==> config.mk <==
export PLATFORM = asap7
export DESIGN_NAME = mc_main_control
export DESIGN_NICKNAME = d
export VERILOG_FILES = /design/src/rtl/mc_main_control_pkg.sv /design/src/rtl/mc_mem_wait_cnt.sv /design/src/rtl/mc_main_control.sv
export SDC_FILE = /design/constraint.sdc
export NUM_CORES = 1
export LEC_CHECK = 0
export BUFFER_PORTS_ARGS = -buffer_cell BUFx3_ASAP7_75t_R
export CAP_MARGIN = 25
export CELL_PAD_IN_SITES_DETAIL_PLACEMENT = 1
export CELL_PAD_IN_SITES_GLOBAL_PLACEMENT = 1
export CORE_MARGIN = 1
export CORE_UTILIZATION = 35
export CORNER = TC
export CTS_BUF_LIST = BUFx8_ASAP7_75t_R
export CTS_CLUSTER_SIZE = 12
export DETAILED_ROUTE_END_ITERATION = 7
export GPL_ROUTABILITY_DRIVEN = 1
export PLACE_DENSITY = 0.88
export SLEW_MARGIN = 20
export SYNTH_ARGS = -nofsm -noshare
export SYNTH_HDL_FRONTEND = slang
export SYNTH_SLANG_ARGS = --single-unit
==> constraint.sdc <==
# times in ps, capacitances in fF
create_clock -name clk -period 490 [get_ports clk]
set_input_delay 98 -clock clk [delete_from_list [all_inputs] [get_ports clk]]
set_output_delay 98 -clock clk [all_outputs]
set_load 5 [all_outputs]
==> src/rtl/mc_main_control_pkg.sv <==
// Shared encodings for the multi-cycle MIPS main control: FSM states, opcodes,
// ALUop codes and datapath mux select codes.
package mc_main_control_pkg;

    typedef enum logic [3:0] {
        ST_FETCH  = 4'd0,
        ST_DECODE = 4'd1,
        ST_MEMADR = 4'd2,
        ST_MEMRD  = 4'd3,
        ST_MEMWB  = 4'd4,
        ST_MEMWR  = 4'd5,
        ST_EXEC   = 4'd6,
        ST_ALUWB  = 4'd7,
        ST_BRANCH = 4'd8,
        ST_JUMP   = 4'd9
    } state_e;

    localparam logic [5:0] OP_RTYPE = 6'b000000;
    localparam logic [5:0] OP_LW    = 6'b100011;
    localparam logic [5:0] OP_SW    = 6'b101011;
    localparam logic [5:0] OP_BEQ   = 6'b000100;
    localparam logic [5:0] OP_J     = 6'b000010;

    localparam logic [1:0] ALUOP_ADDU  = 2'b00;
    localparam logic [1:0] ALUOP_SUB   = 2'b01;
    localparam logic [1:0] ALUOP_FUNCT = 2'b10;

    localparam logic [1:0] SRCB_B      = 2'b00;
    localparam logic [1:0] SRCB_FOUR   = 2'b01;
    localparam logic [1:0] SRCB_IMM    = 2'b10;
    localparam logic [1:0] SRCB_IMMSH  = 2'b11;

    localparam logic [1:0] PCSRC_ALU    = 2'b00;
    localparam logic [1:0] PCSRC_ALUOUT = 2'b01;
    localparam logic [1:0] PCSRC_JUMP   = 2'b10;

    // States that touch memory and are therefore stretched to MEM_LAT cycles.
    function automatic logic is_mem_state(input state_e s);
        return (s == ST_FETCH) || (s == ST_MEMRD) || (s == ST_MEMWR);
    endfunction

endpackage

==> src/rtl/mc_mem_wait_cnt.sv <==
// Memory-state wait counter: counts cycles spent in a memory state and flags
// the final one (count == MEM_LAT-1); clear has priority over enable.
module mc_mem_wait_cnt #(
    parameter int MEM_LAT = 1
) (
    input  logic clk,
    input  logic rst,
    input  logic clr,
    input  logic en,
    output logic last
);

    localparam logic [3:0] LAST_CNT = 4'(MEM_LAT - 1);

    logic [3:0] cnt_q;
    logic [3:0] cnt_d;

    always_comb begin
        cnt_d = cnt_q;
        if (clr) begin
            cnt_d = 4'd0;
        end else if (en) begin
            cnt_d = cnt_q + 4'd1;
        end
    end

    always_ff @(posedge clk) begin
        if (rst) begin
            cnt_q <= 4'd0;
        end else begin
            cnt_q <= cnt_d;
        end
    end

    assign last = (cnt_q == LAST_CNT);

endmodule

==> src/rtl/mc_main_control.sv <==
// Main control FSM of the multi-cycle MIPS datapath: Moore-decoded enables and
// mux selects per state; memory states are held MEM_LAT cycles.
module mc_main_control
    import mc_main_control_pkg::*;
#(
    parameter int MEM_LAT = 1
) (
    input  logic       clk,
    input  logic       rst,
    input  logic [5:0] Op,
    output logic       PCWrite,
    output logic       PCWriteCond,
    output logic       IorD,
    output logic       MemRead,
    output logic       MemWrite,
    output logic       MemtoReg,
    output logic       IRWrite,
    output logic [1:0] PCSource,
    output logic [1:0] ALUop,
    output logic       ALUSrcA,
    output logic [1:0] ALUSrcB,
    output logic       RegWrite,
    output logic       RegDst,
    output logic       IllegalOp,
    output logic [3:0] State
);

    state_e state_q;
    state_e state_d;
    logic   in_mem;
    logic   wait_last;
    logic   illegal_d;

    assign in_mem = is_mem_state(state_q);

    // Clearing on the last cycle (or outside memory states) guarantees every
    // memory state is entered with a zero count.
    mc_mem_wait_cnt #(
        .MEM_LAT(MEM_LAT)
    ) u_wait_cnt (
        .clk (clk),
        .rst (rst),
        .clr (!in_mem || wait_last),
        .en  (in_mem),
        .last(wait_last)
    );

    always_comb begin
        state_d   = ST_FETCH;
        illegal_d = 1'b0;
        case (state_q)
            ST_FETCH:  state_d = wait_last ? ST_DECODE : ST_FETCH;
            ST_DECODE: begin
                case (Op)
                    OP_RTYPE:     state_d = ST_EXEC;
                    OP_LW, OP_SW: state_d = ST_MEMADR;
                    OP_BEQ:       state_d = ST_BRANCH;
                    OP_J:         state_d = ST_JUMP;
                    default: begin
                        state_d   = ST_FETCH;
                        illegal_d = 1'b1;
                    end
                endcase
            end
            ST_MEMADR: state_d = (Op == OP_SW) ? ST_MEMWR : ST_MEMRD;
            ST_MEMRD:  state_d = wait_last ? ST_MEMWB : ST_MEMRD;
            ST_MEMWR:  state_d = wait_last ? ST_FETCH : ST_MEMWR;
            ST_EXEC:   state_d = ST_ALUWB;
            default:   state_d = ST_FETCH;
        endcase
    end

    always_ff @(posedge clk) begin
        if (rst) begin
            state_q <= ST_FETCH;
        end else begin
            state_q <= state_d;
        end
    end

    always_comb begin
        PCWrite     = 1'b0;
        PCWriteCond = 1'b0;
        IorD        = 1'b0;
        MemRead     = 1'b0;
        MemWrite    = 1'b0;
        MemtoReg    = 1'b0;
        IRWrite     = 1'b0;
        PCSource    = PCSRC_ALU;
        ALUop       = ALUOP_ADDU;
        ALUSrcA     = 1'b0;
        ALUSrcB     = SRCB_B;
        RegWrite    = 1'b0;
        RegDst      = 1'b0;
        IllegalOp   = 1'b0;
        case (state_q)
            ST_FETCH: begin
                MemRead = 1'b1;
                ALUSrcB = SRCB_FOUR;
                IRWrite = wait_last;
                PCWrite = wait_last;
            end
            ST_DECODE: begin
                ALUSrcB   = SRCB_IMMSH;
                IllegalOp = illegal_d;
            end
            ST_MEMADR: begin
                ALUSrcA = 1'b1;
                ALUSrcB = SRCB_IMM;
            end
            ST_MEMRD: begin
                MemRead = 1'b1;
                IorD    = 1'b1;
            end
            ST_MEMWB: begin
                RegWrite = 1'b1;
                MemtoReg = 1'b1;
            end
            ST_MEMWR: begin
                MemWrite = 1'b1;
                IorD     = 1'b1;
            end
            ST_EXEC: begin
                ALUSrcA = 1'b1;
                ALUop   = ALUOP_FUNCT;
            end
            ST_ALUWB: begin
                RegWrite = 1'b1;
                RegDst   = 1'b1;
            end
            ST_BRANCH: begin
                ALUSrcA     = 1'b1;
                ALUop       = ALUOP_SUB;
                PCWriteCond = 1'b1;
                PCSource    = PCSRC_ALUOUT;
            end
            ST_JUMP: begin
                PCWrite  = 1'b1;
                PCSource = PCSRC_JUMP;
            end
            default: ;
        endcase
        // Reset must suppress every architectural write in the cycle it is seen.
        if (rst) begin
            PCWrite     = 1'b0;
            PCWriteCond = 1'b0;
            MemRead     = 1'b0;
            MemWrite    = 1'b0;
            IRWrite     = 1'b0;
            RegWrite    = 1'b0;
            IllegalOp   = 1'b0;
        end
    end

    assign State = state_q;

endmodule
==> asap7_excerpts/config.mk <==
# Excerpt of asap7/config.mk
# The design's config.mk overrides what is set with ?=.
export DONT_USE_CELLS          = *x1p*_ASAP7* *xp*_ASAP7*
export DONT_USE_CELLS          += SDF* ICG*
export MIN_ROUTING_LAYER       ?= M2
export MIN_CLK_ROUTING_LAYER   ?= M4
export MAX_ROUTING_LAYER       ?= M7
==> asap7_excerpts/tech.lef <==
# Excerpt of asap7/lef/asap7_tech_1x_201209.lef
LAYER M1
  TYPE ROUTING ;
  DIRECTION VERTICAL ;
  PITCH 0.036 ;
  WIDTH 0.018 ;
END M1
LAYER M2
  TYPE ROUTING ;
  DIRECTION HORIZONTAL ;
  WIDTH 0.018 ;
  PITCH 0.045 0.036 ;
END M2
LAYER M3
  TYPE ROUTING ;
  DIRECTION VERTICAL ;
  PITCH 0.036 ;
  WIDTH 0.018 ;
END M3
LAYER M4
  TYPE ROUTING ;
  DIRECTION HORIZONTAL ;
  PITCH 0.048 ;
  WIDTH 0.024 ;
END M4
LAYER M5
  TYPE ROUTING ;
  DIRECTION VERTICAL ;
  PITCH 0.048 ;
  WIDTH 0.024 ;
END M5
LAYER M6
  TYPE ROUTING ;
  DIRECTION HORIZONTAL ;
  PITCH 0.064 ;
  WIDTH 0.032 ;
END M6
LAYER M7
  TYPE ROUTING ;
  DIRECTION VERTICAL ;
  PITCH 0.064 ;
  WIDTH 0.032 ;
  TYPE ROUTING ;
  DIRECTION VERTICAL ;
END M7
# Excerpt of asap7/lef/asap7sc7p5t_28_R_1x_220121a.lef
SITE asap7sc7p5t
  CLASS CORE ;
  SIZE 0.054 BY 0.270 ;
END asap7sc7p5t
==> asap7_excerpts/setRC.tcl <==
# Excerpt of asap7/setRC.tcl
# Resistance in kohm and capacitance in fF, per um of wire. Final timing uses extracted values instead.
set_layer_rc -layer M2 -resistance 4.62311E-02 -capacitance 1.84542E-01
set_layer_rc -layer M3 -resistance 3.63251E-02 -capacitance 1.53955E-01
set_layer_rc -layer M4 -resistance 2.03083E-02 -capacitance 1.89434E-01
set_layer_rc -layer M5 -resistance 1.93005E-02 -capacitance 1.71593E-01
set_layer_rc -layer M6 -resistance 1.18619E-02 -capacitance 1.76146E-01
set_layer_rc -layer M7 -resistance 1.25311E-02 -capacitance 1.47030E-01
set_wire_rc -signal -resistance 3.23151E-02 -capacitance 1.73323E-01
set_wire_rc -clock -resistance 5.13971E-02 -capacitance 1.44549E-01
==> asap7_excerpts/cells.lib <==
/* Excerpt of the cell library that the flow read, with its values unchanged. It holds, for a
   selection of cell families, the type with the most instances after synthesis (run 1). Some cells
   of the worst setup path after synthesis (run 1) are included. Delay tables are given for some
   arcs of that path, cut to the rows and columns near its slews and loads. Where several tables fit
   an arc's edges, the slowest sets its delay; tables that set no delay on this path are left out.
   Further tables are examples, with their first few index points only. All files have the units and
   conditions of the first. Other cells, attributes and tables are omitted. */
/* asap7/lib/NLDM/asap7sc7p5t_INVBUF_RVT_TT_nldm_220122.lib.gz */
library (asap7sc7p5t_INVBUF_RVT_TT_nldm_211120) {
  delay_model : table_lookup;
  capacitive_load_unit (1,ff);
  leakage_power_unit : "1pW";
  time_unit : "1ps";
  voltage_unit : "1V";
  nom_temperature : 25;
  nom_voltage : 0.7;
  operating_conditions (PVT_0P7V_25C) {
    process : 1;
    temperature : 25;
    voltage : 0.7;
  }
  lu_table_template (delay_template_7x7_x1) {
    variable_1 : input_net_transition;
    variable_2 : total_output_net_capacitance;
  }
  cell (BUFx6f_ASAP7_75t_R) {
    area : 0.1458;
    pin (Y) {
      direction : output;
      function : "A";
      timing () {
        related_pin : "A";
        timing_sense : positive_unate;
        timing_type : combinational;
        cell_rise (delay_template_7x7_x1) {
          index_1 ("5, 10");
          index_2 ("5.76, 11.52, 23.04");
          values ( \
            "17.1104, 21.3629, 29.3102", \
            "18.8364, 23.095, 31.0416" \
          );
        }
      }
    }
    pin (A) {
      direction : input;
      capacitance : 1.20287;
    }
  }
  cell (INVx1_ASAP7_75t_R) {
    area : 0.04374;
    leakage_power () {
      value : 51.1588;
    }
    pin (Y) {
      direction : output;
      function : "!A";
    }
    pin (A) {
      direction : input;
      capacitance : 0.619928;
    }
  }
}
/* asap7/lib/NLDM/asap7sc7p5t_SEQ_RVT_TT_nldm_220123.lib */
library (asap7sc7p5t_SEQ_RVT_TT_nldm_220123) {
  power_lut_template (passive_power_template_7x1) {
    variable_1 : input_transition_time;
  }
  cell (DFFHQNx1_ASAP7_75t_R) {
    area : 0.2916;
    leakage_power () {
      value : 229.737;
    }
    pin (QN) {
      direction : output;
      function : "IQN";
    }
    pin (CLK) {
      direction : input;
      capacitance : 0.474736;
      internal_power () {
        when : "(!D * !QN)";
        fall_power (passive_power_template_7x1) {
          index_1 ("5, 10, 20");
          values ( \
            "0.573837, 0.570405, 0.564506" \
          );
        }
      }
    }
    pin (D) {
      direction : input;
      capacitance : 0.558822;
    }
    ff (IQN,IQNN) {
      clocked_on : "CLK";
      next_state : "!D";
    }
  }
}
/* asap7/lib/NLDM/asap7sc7p5t_SIMPLE_RVT_TT_nldm_211120.lib.gz */
library (asap7sc7p5t_SIMPLE_RVT_TT_nldm_211120) {
  lu_table_template (delay_template_7x7_x1) {
    variable_1 : input_net_transition;
    variable_2 : total_output_net_capacitance;
  }
  cell (AND3x1_ASAP7_75t_R) {
    area : 0.08748;
    leakage_power () {
      value : 100.76;
    }
    pin (Y) {
      direction : output;
      function : "(A * B * C)";
    }
    pin (A) {
      direction : input;
      capacitance : 0.589755;
    }
    pin (B) {
      direction : input;
      capacitance : 0.553015;
    }
    pin (C) {
      direction : input;
      capacitance : 0.55229;
    }
  }
  cell (AND4x1_ASAP7_75t_R) {
    area : 0.10206;
    pin (Y) {
      direction : output;
      function : "(A * B * C * D)";
      timing () {
        related_pin : "B";
        timing_sense : positive_unate;
        timing_type : combinational;
        cell_fall (delay_template_7x7_x1) {
          index_1 ("10, 20");
          index_2 ("1.44, 2.88, 5.76, 11.52");
          values ( \
            "19.2973, 24.1947, 33.6334, 52.3494", \
            "22.7254, 27.6096, 37.0764, 55.809" \
          );
        }
      }
    }
    pin (A) {
      direction : input;
      capacitance : 0.59462;
    }
    pin (B) {
      direction : input;
      capacitance : 0.552521;
    }
    pin (C) {
      direction : input;
      capacitance : 0.549304;
    }
    pin (D) {
      direction : input;
      capacitance : 0.567779;
    }
  }
  cell (NOR2x1_ASAP7_75t_R) {
    area : 0.08748;
    leakage_power () {
      value : 82.0628;
    }
    pin (Y) {
      direction : output;
      function : "(!A * !B)";
    }
    pin (A) {
      direction : input;
      capacitance : 1.00136;
    }
    pin (B) {
      direction : input;
      capacitance : 1.01718;
    }
  }
  cell (OR3x1_ASAP7_75t_R) {
    area : 0.08748;
    leakage_power () {
      value : 98.7865;
    }
    pin (Y) {
      direction : output;
      function : "(A) + (B) + (C)";
      timing () {
        related_pin : "C";
        timing_sense : positive_unate;
        timing_type : combinational;
        cell_fall (delay_template_7x7_x1) {
          index_1 ("5, 10");
          index_2 ("0.72, 1.44, 2.88");
          values ( \
            "27.9606, 31.5357, 37.4773", \
            "29.074, 32.6708, 38.621" \
          );
        }
      }
    }
    pin (A) {
      direction : input;
      capacitance : 0.591509;
    }
    pin (B) {
      direction : input;
      capacitance : 0.553062;
    }
    pin (C) {
      direction : input;
      capacitance : 0.553348;
    }
  }
  cell (XNOR2x2_ASAP7_75t_R) {
    area : 0.16038;
    pin (Y) {
      direction : output;
      function : "(A * B) + (!A * !B)";
      timing () {
        related_pin : "B";
        timing_sense : negative_unate;
        timing_type : combinational;
        when : "!A";
        cell_fall (delay_template_7x7_x1) {
          index_1 ("5, 10, 20, 40");
          index_2 ("1.44, 2.88");
          values ( \
            "34.1295, 37.7838", \
            "35.6131, 39.2336", \
            "38.2382, 41.883", \
            "42.1618, 45.8018" \
          );
        }
      }
    }
    pin (A) {
      direction : input;
      capacitance : 0.972655;
    }
    pin (B) {
      direction : input;
      capacitance : 0.940348;
    }
  }
}
# The excerpt's cells in the synthesized netlist (run 1)
# synth_cell_usage
cell	count	total_area_um2
AND3x1	16	1.400
INVx1	9	0.394
DFFHQNx1	8	2.333
NOR2x1	7	0.612
AND4x1	5	0.510
OR3x1	5	0.437
BUFx6f	2	0.292
XNOR2x2	1	0.160
types not in the excerpt (17)	40	4.505
total	93	10.643

# Cell delays on the worst setup path before layout (run 1)
# Ideal clock, no wire load.
# synth_path_start
path_type	input to output
port_arrival_ps	98.0
# synth_arcs
cell	arc	edge_in_out	input_slew_ps	load_fF	arc_delay_ps	t_out_ps
BUFx6f	A to Y	rise to rise	0.0	6.31	15.8	113.8
XNOR2x2	B to Y	rise to fall	13.6	0.55	34.3	148.1
OR3x1	C to Y	fall to fall	9.0	1.16	31.1	179.2
AND4x1	B to Y	fall to fall	15.0	5.00	32.9	212.0
# synth_capture
arrival_ps	212.0
required_ps	392.0
slack_ps	180.0

==> metrics.md, run 1 <==
| Metric | Value |
|---|---|
| Upper clock frequency limit | 2760 MHz |
| Final WL | 233 um |
| Vias | 907 |
| RePlAce Congestion | 0.482 |
| Synth Register Bits | 8 |
| Reg2reg setup slack | 246 ps |
| Unique masters post-synth | 25 |
| FF-to-FF path depth | 4 |
| Worst-Margin Slew | 135 ps |
| CTS Hold Buffers Added | 0 |
| Largest net degree at the start of global routing | 21 |
| Most common cell after layout, fill and taps aside | BUFx3 |
| I/O pins | 29 |
| M2 WL | 85 um |
| CTS tree | done |
| Leak Pwr | 14.7 nW |
| Num Clock Sinks | 8 |
| DIE AREA | 56.5 um2 |
| M3 WL | 115 um |
| Initial Utilization | 0.361 |
| H-Tree Level Count | 1 |
| GR Overflow Total | 0 |
| Final hold viol count | 0 |
| Final worst-path cycle share | 0.738 |
| Min-delay src | u_wait_cnt.cnt_q[0] |
| Max incr delay on CP | 86 ps |
| Max_cap viols | 0 |
| Hold WC Path Type | flop to flop |
| Minimum clock period | 362 ps |
| PnR Total Power | 0.0000619 W |
| Final setup vio count | 0 |
| Detailed-router iteration count before antenna repair | 2 |
| Area Overhead vs Synth | 32.7% |
| Hold Path Cell Cnt | 1 |
| Sequential fraction of the synthesis area | 0.219 |
| WP data required | 392 ps |
| Critical path class | flop to primary output |
| Commonest cells after routing, fill and taps aside | BUFx3, AND3x1, INVx1, DFFHQNx1, AND2x2 |
| Fillers | 226 |
| Crit-path slowest cell | DFFHQNx1 |
| First-pass GRT wire length | 396 um |
| Final Max Slew Viols | 0 |
| Non-filler cells, final | 157 |
| Vias in the first global route | 968 |
| Estimated wirelength of the detail-placed design | 196 um |
| Syn nets | 101 |
| Die Span Y | 7.51 um |
| Reg-to-reg endpoint | State[2] |
| Final Skew | 0.798 ps |
| RSZ-0062 raised after global routing | false |
| Share of post-route cells with drive strength above 1 | 0.479 |
| Status | completed |
| Count of cells resized by post-cts repair | 0 |
| Critical Path AT | 264 ps |
| Nets | 127 |
| Routed Antenna Nets | 0 |
| VDD IR-drop max | 2.48 mV |
| TNS Setup | 0 ps |
| Startpoint class of the critical path | flop |
| Top fanout value on the critical path | 12 |
| Core area | 29.5 um2 |
| Post-synthesis adder-cell area fraction | 0 |
| CP cell instances | NAND2x1 -> NOR2x1 -> AO21x1 -> AND2x2 -> BUFx3 |
| Diode count | 0 |
| Worst Hold End | u_wait_cnt.cnt_q[0] |
| Clk buf depth | 2 |
| Largest family of logic cells by synthesized area | simple AND/OR/NAND/NOR gates |
| Power Dens Cells | 4380 mW/mm2 |
| CTS Buf Count | 3 |
| Cells after Synth | 93 |
| Mapped Avg Cell Area | 0.114 um2 |
| Die Wd | 7.51 um |
| Layout Utilization | 0.480 |
| Wire length on M4 | 20 um |
| Synthesized cell area | 10.6 um2 |
| Final WS setup | 128 ps |
| Complex-gate fraction of the synthesized area | 0.162 |
| IO Port Bufs | 28 |
| DR WL/cell | 1.48 um |
| CTS root buf | BUFx8 |
| Synth warnings | 1 |
| Slew margin rel. | 0.579 |
| DR DRC count | 0 |
| Pre-CTS setup slack | 160 ps |
| Cells after DPL | 154 |
| Worst-path clk slew | 10 ps |
| Clock latency on the worst-skew pair | 41 ps |
| Vias/cell | 5.78 |
| Iteration-0 DRC Markers | 53 |
| Worst Setup End Kind | primary output |
| Row count | 20 |
| GRT Total Usage | 0.0529 |
| Worst r2r src | State[0] |
| Simple-gate area share of the yosys netlist | 0.444 |
| Post-synthesis xor/xnor area fraction | 0.0603 |
| Postcts setup bufs | 0 |
==> stage by stage <==
step,area [um2],hold slack [ps]
after floorplan,10.6,67.0
after global placement,13.6,68.9
after detailed placement,13.6,70.1
after CTS,14.1,70.9
after global routing,14.1,73.4
final,14.1,71.0
==> critical path, delay by kind of cell (launching register included) <==
| family | cells | cell delay (ps) |
|---|---|---|
| DFF | 1 | 86 |
| buffers and inverters | 1 | 24 |
| and+or+nand+nor | 3 | 82 |
| AOI/OAI and AO/OA | 1 | 29 |
==> Yosys cell counts (all sizes together) <==
cell    number  area (um2)
AND3        16        1.40
NAND2        2       0.175
OA31         2       0.437
DFFHQN       8        2.33
AO221        1       0.146
OR4          1       0.102
BUF          7       0.656
AO222        1       0.175
OA21         2       0.204
OR3          5       0.437
OA211        3       0.350
XOR2         3       0.481
XNOR2        1       0.160
AO21         2       0.175
AND2         9       0.846
OAI21        2       0.233
AND5         2       0.233
AND4         5       0.510
NOR2         7       0.612
INV         12       0.569
OR5          1       0.117
NAND3        1       0.292
==> power breakdown <==
part / internal, W / switching (W)
registers: 0.0000198 / 0.000000995
logic: 0.00000610 / 0.00000725
clock network: 0.0000206 / 0.00000708
total: 0.0000466 / 0.0000153
==> cell type report <==
class / count / area [um2] / share of cell area
Inverter: 12 / 0.569 / 0.0402
Clock buffer: 3 / 0.525 / 0.0372
Timing Repair Buffer: 28 / 2.45 / 0.173
Tap cell: 40 / 1.17 / 0.0826
Sequential cell: 8 / 2.33 / 0.165
Multi-Input combinational cell: 66 / 7.09 / 0.502
==> per-layer routing <==
metal  share of wire  vias up  GRT usage
M5             0.047        0     0.0176
M6                 0        0          0
M2              0.36      471      0.102
M4             0.086       20     0.0237
M7                 0        -          0
M3              0.49       43      0.113
M1                 -      373          -
==> registers in the layout (all words and copies together) (netlist names) <==
name / cells
State: 4
u_wait_cnt.cnt_q: 4
==> worst max path at each step <==
| stage | from | to | slack (ps) | depth (start not counted) |
|---|---|---|---|---|
| after global routing | State[2] | ALUSrcA | 117 | 5 |
| after global placement | Op[1] | IllegalOp | 161 | 5 |
| after floorplan | Op[1] | IllegalOp | 180 | 4 |
| after CTS | State[2] | ALUSrcA | 128 | 5 |
| final | State[2] | ALUSrcA | 128 | 5 |
| after detailed placement | Op[5] | IllegalOp | 160 | 5 |
==> kinds of logic after synthesis <==
family	count (synthesis)
buf+inv	19
simple gates	49
xor+xnor	4
flops	8
compound gates	13
Note: power is estimated with default switching activity, not from simulation.
==> run 2, diff against run 1 <==
==> constraint.sdc (replaced) <==
# times in ps, capacitances in fF
create_clock -name clk -period 380 [get_ports clk]
set_input_delay 76 -clock clk [delete_from_list [all_inputs] [get_ports clk]]
set_output_delay 76 -clock clk [all_outputs]
set_load 5 [all_outputs]
==> metrics.md, run 2 (synthesis results as in run 1) <==
| Metric | Value |
|---|---|
| Status | completed |
| Final setup vio count | 0 (unchanged) |
| Final Cell Area | 14.1 um2 (unchanged) |
| DR DRC count | 0 (unchanged) |
| Max_cap viols | 0 (unchanged) |
| TNS Setup | 0 ps (unchanged) |
| Core area | 29.5 um2 (unchanged) |
| Die Wd | 7.51 um (unchanged) |
| IO Port Bufs | 28 (unchanged) |
| CTS Buf Count | 3 (unchanged) |
| WP data required | 304 ps (-88 ps) |
| Final Skew | 1.14 ps (+0.338 ps) |
| Iteration-0 DRC Markers | 38 (-28%) |
| Minimum clock period | 340 ps |
| Die Span Y | 7.51 um (unchanged) |
| Non-filler cells, final | 157 (unchanged) |
| Critical path class | flop to primary output |
| Critical Path AT | 264 ps (about the same) |
| Power Dens Cells | 5680 mW/mm2 (+29%) |
| Worst Setup End Kind | primary output |
| DIE AREA | 56.5 um2 (unchanged) |
| GRT Total Usage | 0.0557 (+0.00275) |
| Fillers | 217 (-4.0%) |
| Cells after DPL | 154 (unchanged) |
| Pre-CTS setup slack | 86.4 ps (-73.2 ps) |
| Final worst-path cycle share | 0.895 |
| Count of cells resized by post-cts repair | 0 (unchanged) |
| Max incr delay on CP | 85 ps (about the same) |
| Commonest cells after routing, fill and taps aside | BUFx3, AND3x1, INVx1, DFFHQNx1, AND2x2 |
| Top fanout value on the critical path | 12 (unchanged) |
| Final WL | 249 um (+6.9%) |
| I/O pins | 29 (unchanged) |
| Diode count | 0 (unchanged) |
| M2 WL | 93 um (+9.4%) |
| RePlAce Congestion | 0.496 (+3.0%) |
| Vias | 929 (+2.4%) |
| Initial Utilization | 0.361 (unchanged) |
| Area Overhead vs Synth | 32.7% (unchanged) |
| Crit-path slowest cell | DFFHQNx1 |
| Final hold viol count | 0 (unchanged) |
| Row count | 20 (unchanged) |
| Final Max Slew Viols | 0 (unchanged) |
| Num Clock Sinks | 8 (unchanged) |
| Routed Antenna Nets | 0 (unchanged) |
| Detailed-router iteration count before antenna repair | 2 (unchanged) |
| CP cell instances | NAND2x1 -> NOR2x1 -> AO21x1 -> AND2x2 -> BUFx3 |
| Most common cell after layout, fill and taps aside | BUFx3 |
| Wire length on M4 | 16 um (-20%) |
| Nets | 127 (unchanged) |
| Final WS setup | 39.9 ps (-88.3 ps) |
| Upper clock frequency limit | 2940 MHz |
| H-Tree Level Count | 1 (unchanged) |
| Slew margin rel. | 0.579 (+0.000750) |
| Vias in the first global route | 929 (-4.0%) |
| Worst-path clk slew | 10 ps (about the same) |
| M3 WL | 127 um (+10%) |
| CTS Hold Buffers Added | 0 (unchanged) |
| GR Overflow Total | 0 (unchanged) |
| Worst-Margin Slew | 135 ps (-0.240 ps) |
| RSZ-0062 raised after global routing | false |
| Estimated wirelength of the detail-placed design | 195 um (about the same) |
| Clk buf depth | 2 (unchanged) |
| CTS tree | done |
| CTS root buf | BUFx8 |
| Leak Pwr | 14.7 nW (unchanged) |
| Postcts setup bufs | 0 (unchanged) |
| Hold WC Path Type | flop to flop |
| Largest net degree at the start of global routing | 21 (unchanged) |
| VDD IR-drop max | 2.34 mV (-5.7%) |
| Vias/cell | 5.92 (+2.4%) |
| Share of post-route cells with drive strength above 1 | 0.479 (unchanged) |
| DP Area | 13.6 um2 (unchanged) |
| First-pass GRT wire length | 418 um (+5.6%) |
| DR WL/cell | 1.59 um (+6.9%) |
| Clock latency on the worst-skew pair | 42 ps (about the same) |
| Startpoint class of the critical path | flop |
-- run 2: critical path, delay by kind of cell (launching register included) --
kind                   cells  cell delay (ps)
AO/OA/AOI/OAI              1               29
buffers and inverters      1               24
flip-flops                 1               85
AND/OR/NAND/NOR            3               84
-- run 2: metal layers --
metal | GRT usage | share of wire | vias up
M1 | - | - | 373
M6 | 0 | 0 | 0
M2 | 0.111 | 0.37 | 489
M5 | 0.0140 | 0.048 | 0
M7 | 0 | 0 | -
M4 | 0.0216 | 0.064 | 23
M3 | 0.122 | 0.51 | 44
-- run 2: path summary, 6_finish.rpt --
check / from / end / slack (ps) / cells past startpoint
max: State[2] / ALUSrcA / 40 / 5
min: u_wait_cnt.cnt_q[2] / u_wait_cnt.cnt_q[2] / 71 / 2
max reg2reg: State[0] / State[2] / 133 / 4
min reg2reg: u_wait_cnt.cnt_q[2] / u_wait_cnt.cnt_q[2] / 71 / 2
-- run 2: report_power, final --
part           internal (W)  switching, W
Clock             0.0000266    0.00000943
Sequential        0.0000256    0.00000131
Combinational    0.00000786    0.00000936
Total             0.0000601     0.0000201
-- run 2: area by class of cell --
| type | instances | area (um2) | share of cell area |
|---|---|---|---|
| clock buffers | 3 | 0.525 | 0.0372 |
| inverters | 12 | 0.569 | 0.0402 |
| multi-input cells | 66 | 7.09 | 0.502 |
| flip-flops and latches | 8 | 2.33 | 0.165 |
| well taps | 40 | 1.17 | 0.0826 |
| repair buffers | 28 | 2.45 | 0.173 |
-- run 2: through the flow --
stage	util	hold slack [ps]	total power, W
2_1_floorplan	-	67.0	0.0000393
3_3_place_gp	0.462	69.4	0.0000446
3_5_place_dp	0.462	70.1	0.0000447
4_1_cts	0.480	70.3	0.0000801
5_1_grt	0.480	73.3	0.0000818
6_report	0.480	70.8	0.0000802
==> run 3, diff against run 2 <==
--- a/config.mk
+++ b/config.mk
@@ -5,6 +5,7 @@
 export SDC_FILE = /design/constraint.sdc
 export NUM_CORES = 1
 export LEC_CHECK = 0
+export ABC_AREA = 1
 export BUFFER_PORTS_ARGS = -buffer_cell BUFx3_ASAP7_75t_R
 export CAP_MARGIN = 25
 export CELL_PAD_IN_SITES_DETAIL_PLACEMENT = 1
@@ -16,7 +17,7 @@
 export CTS_CLUSTER_SIZE = 12
 export DETAILED_ROUTE_END_ITERATION = 7
 export GPL_ROUTABILITY_DRIVEN = 1
-export PLACE_DENSITY = 0.88
+export PLACE_DENSITY = 0.86
 export SLEW_MARGIN = 20
 export SYNTH_ARGS = -nofsm -noshare
 export SYNTH_HDL_FRONTEND = slang
==> constraint.sdc (replaced) <==
# times in ps, capacitances in fF
create_clock -name clk -period 402 [get_ports clk]
set_input_delay 80.4 -clock clk [delete_from_list [all_inputs] [get_ports clk]]
set_output_delay 80.4 -clock clk [all_outputs]
set_load 5 [all_outputs]
==> metrics.md, run 3 <==
| Metric | Value |
|---|---|
| Final hold viol count | 0 (unchanged) |
| DR DRC count | 0 (unchanged) |
| Nets | 155 (+22%) |
| Synthesized cell area | 12.7 um2 (+20%) |
| Startpoint class of the critical path | flop |
| Leak Pwr | 16.3 nW (+11%) |
| Psw | 0.0000213 W (+6.1%) |
| Int Pwr | 0.0000569 W (-5.3%) |
| Area of the multi-input gates | 8.72 um2 (+23%) |
| DR WL/cell | 1.30 um (-18%) |
| Sequential fraction of the synthesis area | 0.183 (-0.0361) |
| Slew margin rel. | 0.696 (+0.116) |
| Upper clock frequency limit | 2870 MHz |
| Vias/cell | 4.93 (-17%) |
| Diode count | 0 (unchanged) |
| Most common cell in the netlist | NOR2x1 |
| CTS Buf Count | 3 (unchanged) |
| Final WS setup | 53.6 ps (+13.7 ps) |
| Critical path class | flop to primary output |
| Largest net degree at the start of global routing | 10 (-52%) |
| Hold WC Path Type | input pin to flop |
| Critical Path AT | 268 ps (+4 ps) |
| Routed Antenna Nets | 0 (unchanged) |
| TNS Setup | 0 ps (unchanged) |
| CTS Hold Buffers Added | 0 (unchanged) |
| Unique masters post-synth | 25 (unchanged) |
| M3 WL | 131 um (+3.1%) |
| H-Tree Level Count | 1 (unchanged) |
| Synth Register Bits | 8 (unchanged) |
| Top fanout value on the critical path | 6 (-6) |
| Reg area | 2.33 um2 (unchanged) |
| Fillers | 273 (+26%) |
| Area Overhead vs Synth | 28.7% |
| Worst-path clk slew | 10 ps (about the same) |
| VDD IR-drop max | 1.24 mV (-47%) |
| Max incr delay on CP | 87 ps (+2 ps) |
| Clk buf depth | 2 (unchanged) |
| Iteration-0 DRC Markers | 8 (-79%) |
| IO Port Bufs | 28 (unchanged) |
| Worst-Margin Slew | 97.3 ps (-37.3 ps) |
| WP data required | 322 ps (+18 ps) |
| Die Wd | 8.03 um (+6.9%) |
| Worst Setup End Kind | primary output |
| Row count | 22 (+10%) |
| I/O pins | 29 (unchanged) |
| RePlAce Congestion | 0.473 (-4.6%) |
| Share of post-route cells with drive strength above 1 | 0.366 (-0.113) |
| Part of the power in registers | 0.324 (-0.011) |
| Logic pwr share | 0.247 (+0.032) |
| Final Max Slew Viols | 0 (unchanged) |
| Share of Yosys cell area claimed by the top area cell type | 0.183 (-0.0361) |
| Syn nets | 125 (+24%) |
| DIE AREA | 64.5 um2 (+14%) |
| Vias | 931 (+0.22%) |
| GRT Total Usage | 0.0532 (-0.00242) |
| Most used cell, CP | NOR2x2 |
| CTS tree | done |
| CP cell instances | INVx6 -> NOR2x2 -> NOR2x2 -> AND2x4 -> NAND2x1 -> INVx1 -> BUFx3 |
| Final Skew | 0.718 ps (-0.418 ps) |
| Crit-path slowest cell | DFFHQNx1 |
| Final WL | 246 um (-1.2%) |
| First-pass GRT wire length | 442 um (+5.7%) |
| Max_cap viols | 0 (unchanged) |
| Pre-CTS setup slack | 99.0 ps (+12.7 ps) |
| PnR Total Power | 0.0000782 W (-2.4%) |
| Final setup vio count | 0 (unchanged) |
| Core area | 35.6 um2 (+21%) |
| Initial Utilization | 0.358 (-0.00346) |
| Num Clock Sinks | 8 (unchanged) |
| Synth warnings | 1 (unchanged) |
| Commonest cells after routing, fill and taps aside | BUFx3, NOR2x1, NAND2x1, INVx1, DFFHQNx1 |
| Die Span Y | 8.03 um (+6.9%) |
| CTS root buf | BUFx8 |
| Count of cells resized by post-cts repair | 0 (unchanged) |
| Most common cell after layout, fill and taps aside | BUFx3 |
| Mapped Avg Cell Area | 0.109 um2 (-4.8%) |
| Final worst-path cycle share | 0.867 |
| Async S/R FF share, synth | 0 (unchanged) |
| Clk pwr share | 0.429 (-0.021) |
| Estimated wirelength of the detail-placed design | 227 um (+16%) |
| Cells after Synth | 117 (+26%) |
| Minimum clock period | 348 ps |
| Power Dens Cells | 4770 mW/mm2 (-16%) |
| Predominant post-synthesis flop cell | DFFHQNx1 |
| Sw frac | 0.272 (+0.0218) |
| Detailed-router iteration count before antenna repair | 4 (+2) |
| Status | completed |
| M2 WL | 85 um (-8.6%) |
| Synth top area cells | DFFHQNx1, NOR2x1, NAND2x1, NOR2x2, AOI21x1 |
| RSZ-0062 raised after global routing | false |
| Clock latency on the worst-skew pair | 41 ps (about the same) |
| GR Overflow Total | 0 (unchanged) |
| Postcts setup bufs | 0 (unchanged) |
| Yosys top cell by area | DFFHQNx1 |
| Vias in the first global route | 1058 (+14%) |
| Wire length on M4 | 19 um (+19%) |
| Most common library cells after synthesis | NOR2x1, NAND2x1, INVx1, DFFHQNx1 |
run 3: cell types whose count changed in the layout (fill, tap and decap cells not counted), moves of 5 or more:
| cell | before | now |
|---|---|---|
| AND4x1 | 5 | 0 |
| NOR2x2 | 0 | 5 |
| INVx1 | 9 | 14 |
| AND3x1 | 16 | 6 |
| AOI21x1 | 0 | 6 |
| NAND2x1 | 2 | 19 |
| NOR2x1 | 7 | 25 |
run 3: cells by family (layout without fill, tap and decap cells):
group	after synthesis	after routing	share of synthesized area
AOI/OAI and AO/OA	14	14	0.121
xor gates and xnor gates	2	2	0.0252
buffers and inverters	23	51	0.133
DFF	8	8	0.183
and+or+nand+nor	70	70	0.538
run 3: worst paths after layout:
kind | startpoint | end | slack (ps) | cells after the start
max | State[0] | MemRead | 54 | 7
min reg2reg | u_wait_cnt.cnt_q[0] | u_wait_cnt.cnt_q[0] | 77 | 2
max reg2reg | State[1] | State[1] | 179 | 5
min | rst | u_wait_cnt.cnt_q[0] | 72 | 4
run 3: power groups by stage:
stage          registers, W  clock network, W  logic [W]
6_report          0.0000254         0.0000335  0.0000193
5_1_grt           0.0000254         0.0000353  0.0000202
4_1_cts           0.0000254         0.0000339  0.0000196
3_5_place_dp      0.0000259                 0  0.0000195
3_3_place_gp      0.0000259                 0  0.0000193
2_1_floorplan     0.0000251                 0  0.0000158
run 3: area by class of cell:
cell class / instances / share of cell area
multi-input cells: 86 / 0.532
repair buffers: 28 / 0.149
flip-flops and latches: 8 / 0.142
well taps: 44 / 0.0782
inverters: 20 / 0.0667
clock buffers: 3 / 0.0320
run 3: worst max-delay path: cells and delay by family, from the launching register on:
family	cells	cell delay (ps)
flops	1	87
simple gates	4	82
buf+inv	3	54
run 3: through the flow:
step                hold slack (ps)  cells  cell area (um2)  utilization
global route                   75.0    189             16.4        0.461
detailed placement             76.5    186             15.9        0.446
CTS                            72.6    189             16.4        0.461
floorplan                      72.1    117             12.7            -
global placement               75.4    186             15.9        0.446
finish                         72.0    189             16.4        0.461
run 3: metal layers:
| metal | vias to the layer above | GRT usage | part of all wire |
|---|---|---|---|
| M6 | 0 | 0 | 0 |
| M1 | 412 | - | - |
| M4 | 14 | 0.0189 | 0.077 |
| M3 | 36 | 0.122 | 0.53 |
| M7 | - | 0 | 0 |
| M2 | 469 | 0.0906 | 0.35 |
| M5 | 0 | 0.0264 | 0.037 |
